$ cat config.mk
export PLATFORM = ihp-sg13g2
export DESIGN_NAME = mar_gen_flat
export DESIGN_NICKNAME = d
export VERILOG_FILES = /design/src/rtl/mar_gen_if.sv /design/src/rtl/mar_gen.sv /design/src/flat_wrapper.sv
export SDC_FILE = /design/constraint.sdc
export NUM_CORES = 1
export LEC_CHECK = 0
export BUFFER_PORTS_ARGS = -buffer_cell sg13g2_buf_2
export CAP_MARGIN = 25
export CORE_AREA = 30 30 93 96
export DETAILED_ROUTE_END_ITERATION = 10
export DIE_AREA = 0 0 123 126
export MAX_ROUTING_LAYER = Metal4
export PLACE_DENSITY = 0.6
export SYNTH_ARGS = -nofsm -noshare
export SYNTH_HDL_FRONTEND = slang
export SYNTH_SLANG_ARGS = --single-unit
$ cat constraint.sdc
create_clock -name CLK -period 1 [get_ports CLK]
set_input_delay 0.15 -clock CLK [delete_from_list [all_inputs] [get_ports CLK]]
set_output_delay 0.15 -clock CLK [all_outputs]
set_load 0.01 [all_outputs]
$ cat src/rtl/mar_gen_if.sv
// mar_gen_if: request/response bundle between the datapath and the memory
// address register. Control and data requests travel from master to slave.
// The registered address and status travel back from slave to master.
interface mar_gen_if #(
   parameter int ADDR_W = 4,
   parameter int BUS_W  = 8
);
   logic              HLT;
   logic              PRGM;
   logic [BUS_W-1:0]  PRGM_IN;
   logic              LD;
   logic [BUS_W-1:0]  BUS_IN;
   logic              INC;
   logic [ADDR_W-1:0] ADDR;
   logic              WRAP;
   logic              OOR;
   logic [1:0]        SRC;

   modport master (
      output HLT, PRGM, PRGM_IN, LD, BUS_IN, INC,
      input  ADDR, WRAP, OOR, SRC
   );

   modport slave (
      input  HLT, PRGM, PRGM_IN, LD, BUS_IN, INC,
      output ADDR, WRAP, OOR, SRC
   );
endinterface

$ cat src/rtl/mar_gen.sv
// mar_gen: memory address register with three load sources.
// - The shared bus loads the register when LD is high.
// - The front-panel programmer loads it on a synchronised PRGM strobe, or
//   later from a pending latch if the computer is halted.
// - INC increments the address and wraps to 0 after LIMIT.
// Loads above LIMIT are rejected and flagged on the sticky OOR output.
// All outputs come straight from flops.
module mar_gen #(
   parameter int ADDR_W   = 4,
   parameter int BUS_W    = 8,
   parameter int ADDR_LSB = 0,
   parameter int LIMIT    = (1 << ADDR_W) - 1
) (
   input  logic        CLK,
   input  logic        RESET,
   mar_gen_if.slave    bus
);

   localparam logic [ADDR_W-1:0] LIMIT_V = LIMIT[ADDR_W-1:0];

   localparam logic [1:0] SRC_RESET = 2'b00;
   localparam logic [1:0] SRC_BUS   = 2'b01;
   localparam logic [1:0] SRC_PRGM  = 2'b10;
   localparam logic [1:0] SRC_INC   = 2'b11;

   typedef enum logic [0:0] {
      ST_RUN  = 1'b0,
      ST_PEND = 1'b1
   } state_t;

   // Address field extraction from a bus-width word
   function automatic logic [ADDR_W-1:0] fld(input logic [BUS_W-1:0] x);
      return x[ADDR_LSB +: ADDR_W];
   endfunction

   // A load value is acceptable only up to the configured upper limit
   function automatic logic in_range(input logic [ADDR_W-1:0] a);
      return (a <= LIMIT_V);
   endfunction

   state_t            state_r;
   logic              p_meta_r;
   logic              p_sync_r;
   logic              p_prev_r;
   logic [ADDR_W-1:0] addr_r;
   logic [1:0]        src_r;
   logic              wrap_r;
   logic              oor_r;

   logic              strobe_s;
   logic [ADDR_W-1:0] prgm_fld_s;
   logic [ADDR_W-1:0] bus_fld_s;

   // Rising-edge detect on the synchronised programmer strobe, plus field taps
   always_comb begin
      strobe_s   = p_sync_r & ~p_prev_r;
      prgm_fld_s = fld(bus.PRGM_IN);
      bus_fld_s  = fld(bus.BUS_IN);
   end

   // Two-flop synchroniser for PRGM followed by a delayed copy for edge detect
   always_ff @(posedge CLK or negedge RESET) begin
      if (!RESET) begin
         p_meta_r <= 1'b0;
         p_sync_r <= 1'b0;
         p_prev_r <= 1'b0;
      end else begin
         p_meta_r <= bus.PRGM;
         p_sync_r <= p_meta_r;
         p_prev_r <= p_sync_r;
      end
   end

   // Pending-load FSM and address/status registers.
   // Priority when running: programmer, then bus load, then increment.
   always_ff @(posedge CLK or negedge RESET) begin
      if (!RESET) begin
         state_r <= ST_RUN;
         addr_r  <= '0;
         src_r   <= SRC_RESET;
         wrap_r  <= 1'b0;
         oor_r   <= 1'b0;
      end else begin
         wrap_r <= 1'b0;
         if (bus.HLT) begin
            // Frozen: only remember that a programmer load is owed
            if (strobe_s) begin
               state_r <= ST_PEND;
            end else begin
               state_r <= state_r;
            end
         end else if (strobe_s || (state_r == ST_PEND)) begin
            // PRGM_IN is sampled now, so merged strobes use the latest data
            state_r <= ST_RUN;
            if (in_range(prgm_fld_s)) begin
               addr_r <= prgm_fld_s;
               src_r  <= SRC_PRGM;
               oor_r  <= 1'b0;
            end else begin
               oor_r  <= 1'b1;
            end
         end else if (bus.LD) begin
            state_r <= ST_RUN;
            if (in_range(bus_fld_s)) begin
               addr_r <= bus_fld_s;
               src_r  <= SRC_BUS;
               oor_r  <= 1'b0;
            end else begin
               oor_r  <= 1'b1;
            end
         end else if (bus.INC) begin
            state_r <= ST_RUN;
            src_r   <= SRC_INC;
            if (addr_r == LIMIT_V) begin
               addr_r <= '0;
               wrap_r <= 1'b1;
            end else begin
               addr_r <= addr_r + ADDR_W'(1);
            end
         end else begin
            state_r <= ST_RUN;
         end
      end
   end

   // Outputs are direct flop taps
   assign bus.ADDR = addr_r;
   assign bus.SRC  = src_r;
   assign bus.WRAP = wrap_r;
   assign bus.OOR  = oor_r;

endmodule

$ cat src/flat_wrapper.sv
// flat-port wrapper written by rule: the top's interface ports become plain ports
module mar_gen_flat 
#(
   parameter int ADDR_W   = 4,
   parameter int BUS_W    = 8,
   parameter int ADDR_LSB = 0,
   parameter int LIMIT    = (1 << ADDR_W) - 1
)
  (CLK, RESET, bus_HLT, bus_PRGM, bus_PRGM_IN, bus_LD, bus_BUS_IN, bus_INC, bus_ADDR, bus_WRAP, bus_OOR, bus_SRC);
  mar_gen_if #(.ADDR_W(ADDR_W), .BUS_W(BUS_W)) bus_i ();
  input  logic CLK;
  input  logic RESET;
  input wire logic [$bits(bus_i.HLT)-1:0] bus_HLT;
  input wire logic [$bits(bus_i.PRGM)-1:0] bus_PRGM;
  input wire logic [$bits(bus_i.PRGM_IN)-1:0] bus_PRGM_IN;
  input wire logic [$bits(bus_i.LD)-1:0] bus_LD;
  input wire logic [$bits(bus_i.BUS_IN)-1:0] bus_BUS_IN;
  input wire logic [$bits(bus_i.INC)-1:0] bus_INC;
  output wire logic [$bits(bus_i.ADDR)-1:0] bus_ADDR;
  output wire logic [$bits(bus_i.WRAP)-1:0] bus_WRAP;
  output wire logic [$bits(bus_i.OOR)-1:0] bus_OOR;
  output wire logic [$bits(bus_i.SRC)-1:0] bus_SRC;
  assign bus_i.HLT = bus_HLT;
  assign bus_i.PRGM = bus_PRGM;
  assign bus_i.PRGM_IN = bus_PRGM_IN;
  assign bus_i.LD = bus_LD;
  assign bus_i.BUS_IN = bus_BUS_IN;
  assign bus_i.INC = bus_INC;
  assign bus_ADDR = bus_i.ADDR;
  assign bus_WRAP = bus_i.WRAP;
  assign bus_OOR = bus_i.OOR;
  assign bus_SRC = bus_i.SRC;
  mar_gen #(.ADDR_W(ADDR_W), .BUS_W(BUS_W), .ADDR_LSB(ADDR_LSB), .LIMIT(LIMIT)) u_core (.CLK(CLK), .RESET(RESET), .bus(bus_i));
endmodule
-- After elaboration in Yosys (flattened, before gate mapping)
Cells that the tools add are included.
- bits in registers: 12
- output and inout port bits: 8
- word-level logic and storage cells: 35
- $add $sub $neg: 1
- eq/ne operators: 2
- muxes and demuxes: 16
- bitwise logic cells: 3
- reductions and logical operators: 5
- operator list (kind ; number):
    $mux 4 ; 4
    $mux 1 ; 9
    $mux 2 ; 3
    $add 4x1->4 const B ; 1
    $eq 4x4->1 const B ; 1
    $reduce_and 2->1 ; 2
    $reduce_bool 3->1 ; 1
    $ne 2x1->1 const B ; 1
    $not 1->1 ; 2
    $reduce_bool 2->1 ; 1
    $and 1x1->1 ; 1
    $logic_or 1x1->1 ; 1

-- Longest topological paths before layout
Gate-level depths: netlist of run 1.
- word-level depth: 6
- mapped depth: 5
- gate-level depth less buffers: 4

-- Worst setup path before layout of run 1
No wires, ideal clock.
- path kind: reg2reg
- start point: reg u_core.p_sync_r
- end point: reg u_core.addr_r[1] (netlist: u_core.bus.ADDR[1])
- data arrival time: 0.728 ns
- data required time: 0.872 ns
- setup slack: 0.143 ns
- cell stages (with the launch flop): 6
- period minus slack after synthesis: 0.857 ns
- cell sequence: dfrbpq_1 -> nor2b_2 -> or2_1 -> buf_8 -> mux2_1 -> a22oi_1
- word-level cells in the longest chain between the ends: 4
- elaborated cells between the ends (all ways): 5
- those cells by class: 1 x mux; 1 x bitwise; 3 x reduce/logical
- RTL lines (what ; RTL line ; RTL):
    from (decl) ; mar_gen.sv:43 ; logic p_sync_r;
    from (signal assigned) ; mar_gen.sv:69 ; p_sync_r <= p_meta_r;
    $and 1x1->1 (*) ; mar_gen.sv:56 ; strobe_s = p_sync_r & ~p_prev_r;
    $logic_or 1x1->1 (*) ; mar_gen.sv:92 ; end else if (strobe_s || (state_r == ST_PEND)) begin
    $reduce_bool 3->1 (no line) ; -- ;
    $reduce_and 2->1 (no line) ; -- ;
    to (signal assigned) ; mar_gen.sv:96 ; addr_r <= prgm_fld_s;
    to (signal assigned) ; mar_gen.sv:105 ; addr_r <= bus_fld_s;
    to (signal assigned) ; mar_gen.sv:118 ; addr_r <= addr_r + ADDR_W'(1);
    to (decl) ; mar_gen.sv:45 ; logic [ADDR_W-1:0] addr_r;
Mark *: on every way between the ends. The rest lies on a longest branch, timed or not.
A chain may end at the register's enable or synchronous reset.

-- Worst setup path in the final report of run 1
- start point: reg u_core.p_sync_r
- end point: reg u_core.addr_r[3] (netlist: u_core.bus.ADDR[3])
Same word-level chain as after synthesis.

==> impl_metrics.ini, run 1 <==
[run_status]
status = completed

[setup_path]
cp_max_fo = 5
critical_path_arrival_ns = 0.93
required_ns = 1.04
path_class = reg -> reg
r2r_slack_ns = 0.11
end_kind = flop
cp-startpoint = u_core.p_sync_r
endpoint = u_core.bus.ADDR[3]
start_kind = flop
reg2reg_from = u_core.p_sync_r
r2r_end = u_core.bus.ADDR[3]
r2r_cells = 5

[detailed_routing]
wl_per_cell_microns = 24.0
drt_wl_total_microns = 2280
metal3_wirelength_microns = 852
drt_first_pass_iters = 2
vias_per_cell = 5.33
metal2_length_microns = 1420
drc = 0
drt_iter0_drc = 9
routed-via-count = 506
ant_nets = 0
wl_metal4_microns = 4

[logic_synthesis]
synth_cell_types = 27
yosys_warnings = 1
synth_top_area_share_pct = 49.9
syn_inst = 66
yosys-top-cells-area = dfrbpq_1 50%, a22oi_1 5.0%, inv_1 4.0%
synth_top_area_cell = dfrbpq_1
yosysSeqAreaShare_pct = 49.9
syn_area_sq_um = 1080
avgSynthCellArea_sq_um = 16.4
synth_ff_type = dfrbpq_1
synth_nets = 88
ys_seq_elements = 11

[sta]
maxSlewViolCount = 0
setup_viol = 0
finalHoldViolCount = 0
fin_ws_ns = 0.111
clock_skew_ns = 0.00406
finalCritPeriodShare_pct = 88.9
setup_tns_ns = 0
fin_crit_ns = 0.889
clock.fmax_mhz = 1130
drv_fanout = 0
rsz0062_at_grt = false
worst_pin_slew_ns = 0.177
relSlewSlack_pct = 92.9

[placed_design]
postPlaceCellArea_sq_um = 1250
port_buffers = 20
hpwlAfterDp_microns = 1910
gp_congestion = 0.604
place_ws_ns = 0.0938

[clock_network]
ctsLongestPathBuffers = 2
clk_transition_reported_paths_ns = 0.06
cts_resized = 0
clk_latency_ns = 0.16
htree_levels = 1
postCtsSetupBuffers = 0
cts_hold_buf = 0
cts_tree = built
clkSinkCount = 11
root_buffer = buf_2
cts_made_buffers = 3

[cells_and_area]
fin_util_pct = 32.8
design_area_sq_um = 1320
layout_common_cells = 25 x buf_2, 11 x dfrbpq_1, 9 x inv_1, 6 x buf_1, 5 x a22oi_1
fillers = 284
syn_to_final_growth_pct = 21.8
num_antenna_cells = 0
mostFrequentLayoutCell = buf_2
layout.nets = 118
layout-drive-gt1-share_pct = 29.5

[floorplanning]
ios = 30
die_height_microns = 126
n_tap_cell = 0
initial_core_util_pct = 26.9
core_area_sq_um = 4010
die_area_sq_um = 15500
rows = 17
die_w_microns = 123

[power_and_ir_drop]
power_density_nw_per_um2 = 757
leakagePower_nw = 170
irDropWorstVdd_uv = 2700
finalPower_mw = 0.995

[global_routing]
overflow = 0
grt_pass1_vias = 513
grt_max_degree = 9
grt_pass1_wl_microns = 3390
antenna_found_initial = 0
track_usage_pct = 2.80

[hold_path]
min_from = bus_PRGM
min_path_type = in -> reg

[run]
maxCapViolations = 0
cell usage after synthesis, types with 2 or more instances:
library cell	instances
a21oi_1	4
a22oi_1	5
dfrbpq_1	11
inv_1	8
nand2_1	2
nand2b_1	2
nand3_1	3
nand3b_1	2
nor2_1	3
nor2b_1	2
nor3_1	2
nor4_1	2
o21ai_1	4
or2_1	2
or4_2	2
worst max-delay path, stage by stage, from the launching register on:
cell	delay (ns)
dfrbpq_1	0.19
nor2b_2	0.09
buf_1	0.07
or4_2	0.24
and3_1	0.10
a21oi_1	0.07
metrics by stage:
stage / std cells / hold slack, ns
detailed placement: 87 / 0.184
floorplan: 66 / 0.182
finish: 95 / 0.0698
global route: 95 / 0.0522
global placement: 87 / 0.184
CTS: 91 / 0.0634
metal layers:
layer	global-route usage (%)	vias up	part of all wire, %
Metal2	5.53	211	62
Metal5	-	-	0
Metal4	0	0	0.18
Metal1	-	293	-
Metal3	2.86	2	37
cell type report:
| cell class | instances | area, sq um | share of cell area [%] |
|---|---|---|---|
| Clock buffer | 3 | 27.2 | 2.07 |
| Clock inverter | 1 | 5.44 | 0.414 |
| Inverter | 8 | 43.5 | 3.31 |
| Multi-Input combinational cell | 43 | 450 | 34.2 |
| Sequential cell | 11 | 539 | 41.0 |
| Tie cell | 1 | 7.26 | 0.552 |
| Timing Repair Buffer | 28 | 243 | 18.5 |
registers in the layout, summed over array words and instances (netlist names):
register         cells
u_core.bus.ADDR      4
u_core.bus.SRC       2
u_core.bus.WRAP      1
u_core.p_meta_r      1
u_core.p_prev_r      1
u_core.p_sync_r      1
u_core.state_r       1
worst min path at each step:
stage,end,cells past startpoint
global route,u_core.p_meta_r,1
finish,u_core.p_meta_r,1
floorplan,u_core.p_meta_r,0
CTS,u_core.p_meta_r,1
detailed placement,u_core.p_sync_r,0
global placement,u_core.p_sync_r,0
power by group:
group / switching [mW] / internal (mW) / total [mW]
sequential: 0.0285 / 0.641 / 0.669
clock: 0.0824 / 0.0627 / 0.145
combinational: 0.0888 / 0.0921 / 0.181
total: 0.200 / 0.796 / 0.995
cell families (layout without fill, tap and decap cells):
| family | after synthesis | after routing | synth area share [%] |
|---|---|---|---|
| and+or+nand+nor | 26 | 26 | 24.4 |
| AOI/OAI and AO/OA | 15 | 15 | 14.3 |
| muxes | 1 | 1 | 1.68 |
| DFF | 11 | 11 | 49.9 |
| xor gates and xnor gates | 1 | 1 | 1.34 |
| other | 1 | 1 | 0.672 |
| buffers and inverters | 11 | 40 | 7.73 |
Note: power is estimated with default switching activity, not from simulation.
==> run 2, diff against run 1 <==
--- a/config.mk
+++ b/config.mk
@@ -7,9 +7,10 @@
 export LEC_CHECK = 0
 export BUFFER_PORTS_ARGS = -buffer_cell sg13g2_buf_2
 export CAP_MARGIN = 25
-export CORE_AREA = 30 30 93 96
+export CORE_AREA = 22 22 85 88
+export CTS_BUF_LIST = sg13g2_buf_8
 export DETAILED_ROUTE_END_ITERATION = 10
-export DIE_AREA = 0 0 123 126
+export DIE_AREA = 0 0 107 110
 export MAX_ROUTING_LAYER = Metal4
 export PLACE_DENSITY = 0.6
 export SYNTH_ARGS = -nofsm -noshare
==> run 2 against run 1 <==
Utilization increased by 0.29 points. Critical path type unchanged. Sequential power grew 0.9%. Via count grew 2.6%. Routed wire length shrank 2.0%. Power rose by 19%. Clock power increased by 130%.
==> impl_metrics.ini, run 2 (synthesized netlist as in run 1, its figures left out) <==
[sta]
setup_viol = 0
setup_tns_ns = 0
clock.fmax_mhz = 1080
clock_skew_ns = 0.00248
fin_crit_ns = 0.922
finalCritPeriodShare_pct = 92.2
finalHoldViolCount = 0
relSlewSlack_pct = 92.4
worst_pin_slew_ns = 0.191
rsz0062_at_grt = false
drv_fanout = 0
maxSlewViolCount = 0

[global_routing]
grt_max_degree = 9
track_usage_pct = 3.85
grt_pass1_vias = 537
antenna_found_initial = 0
overflow = 0
grt_pass1_wl_microns = 3480

[placed_design]
dp.cells = 88
port_buffers = 20
gp_congestion = 0.600
postPlaceCellArea_sq_um = 1260
hpwlAfterDp_microns = 1850

[power_and_ir_drop]
irDropWorstVdd_uv = 1370
finalPower_mw = 1.19
leakagePower_nw = 174
power_density_nw_per_um2 = 888

[detailed_routing]
vias_per_cell = 5.64
drt_first_pass_iters = 4
routed-via-count = 519
drt_wl_total_microns = 2230
wl_per_cell_microns = 24.2
drc = 0
drt_iter0_drc = 23
ant_nets = 0

[floorplanning]
die_w_microns = 107
n_tap_cell = 0
core_area_sq_um = 4040
die_area_sq_um = 11800
die_height_microns = 110
rows = 17
initial_core_util_pct = 26.7
ios = 30

[cells_and_area]
largest_reg_flops = 4
fin_cells = 92
layout-drive-gt1-share_pct = 30.4
mostFrequentLayoutCell = buf_2
layout.nets = 115
num_antenna_cells = 0
design_area_sq_um = 1340
layout_common_cells = 22 x buf_2, 11 x dfrbpq_1, 9 x inv_1, 5 x a22oi_1
syn_to_final_growth_pct = 23.9

[setup_path]
critical_path_arrival_ns = 0.92
end_kind = flop
start_kind = flop
path_class = reg -> reg
cp_max_fo = 7
required_ns = 1.00

[clock_network]
clk_transition_reported_paths_ns = 0.03
cts_hold_buf = 0
htree_levels = 1
postCtsSetupBuffers = 0
clk_latency_ns = 0.13
cts_tree = built
root_buffer = buf_8
ctsLongestPathBuffers = 2
cts_made_buffers = 3
clkSinkCount = 11
cts_resized = 0

[run]
maxCapViolations = 0

[hold_path]
min_path_type = in -> reg

[run_status]
status = completed
[run 2: cell types whose count changed in the layout (fill, tap and decap cells not counted), sizes merged]
| cell | previous run | this run |
|---|---|---|
| buf | 31 | 28 |
[run 2: report_power, final]
group | total, mW | switching (mW) | internal, mW
registers | 0.675 | 0.0296 | 0.645
clock network | 0.335 | 0.111 | 0.224
logic | 0.177 | 0.0877 | 0.0895
[run 2: critical path, cell delays in order, from the launching register on]
cell and delay [ns]:
dfrbpq_1 0.18, nor2b_2 0.09, buf_1 0.12, or4_2 0.25, and3_1 0.10, a21oi_1 0.07
[run 2: worst paths after layout]
check	start	endpoint	slack [ns]	cells after the start
setup / recovery	u_core.p_sync_r	u_core.bus.ADDR[3]	0.08	5
hold reg to reg	u_core.p_meta_r	u_core.p_sync_r	0.19	0
hold / removal	bus_PRGM	u_core.p_meta_r	0.11	1
min in group asynchronous	RESET	u_core.bus.ADDR[3]	0.23	1
setup reg to reg	u_core.p_sync_r	u_core.bus.ADDR[3]	0.08	5
max in group asynchronous	RESET	u_core.p_sync_r	0.58	2
[run 2: metrics by stage]
| stage | hold slack, ns | setup WS, ns | utilization [%] |
|---|---|---|---|
| after global routing | 0.108 | 0.0142 | 33.1 |
| after floorplan | 0.182 | 0.143 | - |
| after detailed placement | 0.184 | 0.0779 | 31.2 |
| after global placement | 0.184 | 0.0745 | 31.2 |
| final | 0.114 | 0.0776 | 33.1 |
| after CTS | 0.111 | 0.0708 | 33.1 |
[run 2: area by class of cell]
type                       count  area [sq um]
multi-input combinational     43           450
fill                         280          2700
inverter                       8          43.5
tie                            1          7.26
sequential                    11           539
clock buffer                   3          70.8
clock inverter                 1          5.44
timing repair buffer          25           221
[run 2: layer usage]
layer	GRT usage, %	vias to the layer above	wire length, microns
Metal3	4.46	6	1020
Metal2	6.90	222	1200
Metal5	-	-	0
Metal4	0	0	9
Metal1	-	291	-
==> run 3, diff against run 2 <==
==> constraint.sdc (replaced) <==
create_clock -name CLK -period 1.2 [get_ports CLK]
set_input_delay 0.18 -clock CLK [delete_from_list [all_inputs] [get_ports CLK]]
set_output_delay 0.18 -clock CLK [all_outputs]
set_load 0.01 [all_outputs]
==> run 3 against run 2 <==
Sequential power is 17% lower. Routed wire length is 4.2% higher. Power is 17% lower. Die area stayed put. Global-route usage is 0.15 points higher. Critical endpoint is now u_core.bus.ADDR[1]. Highest routed layer unchanged.
==> impl_metrics.ini, run 3 (synthesized netlist as in run 1, its figures left out) <==
[global_routing]
overflow = 0
grt_max_degree = 9
track_usage_pct = 3.99
antenna_found_initial = 0
grt_pass1_wl_microns = 3540
grt_pass1_vias = 531

[clock_network]
clkSinkCount = 11
clk_transition_reported_paths_ns = 0.03
clk_latency_ns = 0.13
cts_resized = 0
cts_tree = built
cts_hold_buf = 0
root_buffer = buf_8
htree_levels = 1
postCtsSetupBuffers = 0
ctsLongestPathBuffers = 2
cts_made_buffers = 3

[floorplanning]
rows = 17
n_tap_cell = 0
core_area_sq_um = 4040
initial_core_util_pct = 26.7
die_area_sq_um = 11800
ios = 30
die_w_microns = 107
die_height_microns = 110

[detailed_routing]
metal2_length_microns = 1190
drc = 0
routed-via-count = 541
ant_nets = 0
drt_wl_total_microns = 2320
drt_first_pass_iters = 4
drt_iter0_drc = 32
wl_per_cell_microns = 25.8
metal3_wirelength_microns = 1060
wl_metal4_microns = 75
vias_per_cell = 6.01

[placed_design]
dp.cells = 86
gp_congestion = 0.600
port_buffers = 20
postPlaceCellArea_sq_um = 1240
hpwlAfterDp_microns = 1820
place_ws_ns = 0.225

[sta]
finalCritPeriodShare_pct = 82.1
clock_skew_ns = 0.000478
worst_pin_slew_ns = 0.229
maxSlewViolCount = 0
clock.fmax_mhz = 1020
finalHoldViolCount = 0
whs_ns = 0.140
rsz0062_at_grt = false
fin_crit_ns = 0.985
drv_fanout = 0
setup_viol = 0
relSlewSlack_pct = 90.9
fin_ws_ns = 0.215
setup_tns_ns = 0

[cells_and_area]
fin_cells = 90
layout.nets = 113
num_antenna_cells = 0
layout_common_cells = 20 x buf_2, 11 x dfrbpq_1, 9 x inv_1, 5 x a22oi_1
design_area_sq_um = 1320
mostFrequentLayoutCell = buf_2
largest_reg_flops = 4
layout-drive-gt1-share_pct = 28.9
fin_util_pct = 32.6
syn_to_final_growth_pct = 22.2
fillers = 277

[power_and_ir_drop]
finalPower_mw = 0.986
irDropWorstVdd_uv = 2940
leakagePower_nw = 175
power_density_nw_per_um2 = 747

[setup_path]
r2r_cells = 4
required_ns = 1.20
path_class = reg -> reg
r2r_end = u_core.bus.ADDR[1]
reg2reg_from = u_core.p_sync_r
cp_max_fo = 8
critPathMaxStageDelay_ns = 0.21
crit_path_top_delay_cell = or2_1
endpoint = u_core.bus.ADDR[1]
end_kind = flop
critical_path_arrival_ns = 0.98
cp-startpoint = u_core.p_sync_r
r2r_slack_ns = 0.21
start_kind = flop
crit_chain = nor2b_2, or2_1, mux2_1, a22oi_1

[hold_path]
hold_depth = 1
min_from = bus_PRGM
min_path_type = in -> reg

[run]
maxCapViolations = 0

[run_status]
status = completed
[run 3: cell types whose count changed in the layout (fill, tap and decap cells not counted), sizes merged]
cell,before,now
buf,28,26
[run 3: worst min-delay path by stage]
stage,endpoint
3_3_place_gp,u_core.p_sync_r
5_1_grt,u_core.p_meta_r
2_1_floorplan,u_core.p_sync_r
3_5_place_dp,u_core.p_sync_r
4_1_cts,u_core.p_meta_r
6_report,u_core.p_meta_r
[run 3: layer usage]
layer | vias to the layer above | global-route usage (%) | share of wire [%]
Metal1 | 284 | - | -
Metal2 | 240 | 7.23 | 51
Metal3 | 17 | 4.59 | 46
Metal4 | 0 | 0 | 3.2
Metal5 | - | - | 0
[run 3: critical path, delay by kind of cell, from the launching register on]
kind | cells | cell delay [ns]
AND/OR/NAND/NOR | 2 | 0.39
multiplexers | 1 | 0.20
flip-flops | 1 | 0.18
AO/OA/AOI/OAI | 1 | 0.08
[run 3: area by class of cell]
cell class	instances	area [sq um]	share of cell area (%)
inverter	8	43.5	3.30
sequential	11	539	40.9
timing repair buffer	23	203	15.4
clock inverter	1	5.44	0.413
tie	1	7.26	0.550
clock buffer	3	70.8	5.36
multi-input combinational	43	450	34.1
[run 3: power by group]
part           internal (mW)  total (mW)  switching [mW]
Combinational         0.0724       0.146          0.0740
Sequential             0.538       0.560          0.0226
Clock                  0.187       0.279          0.0923
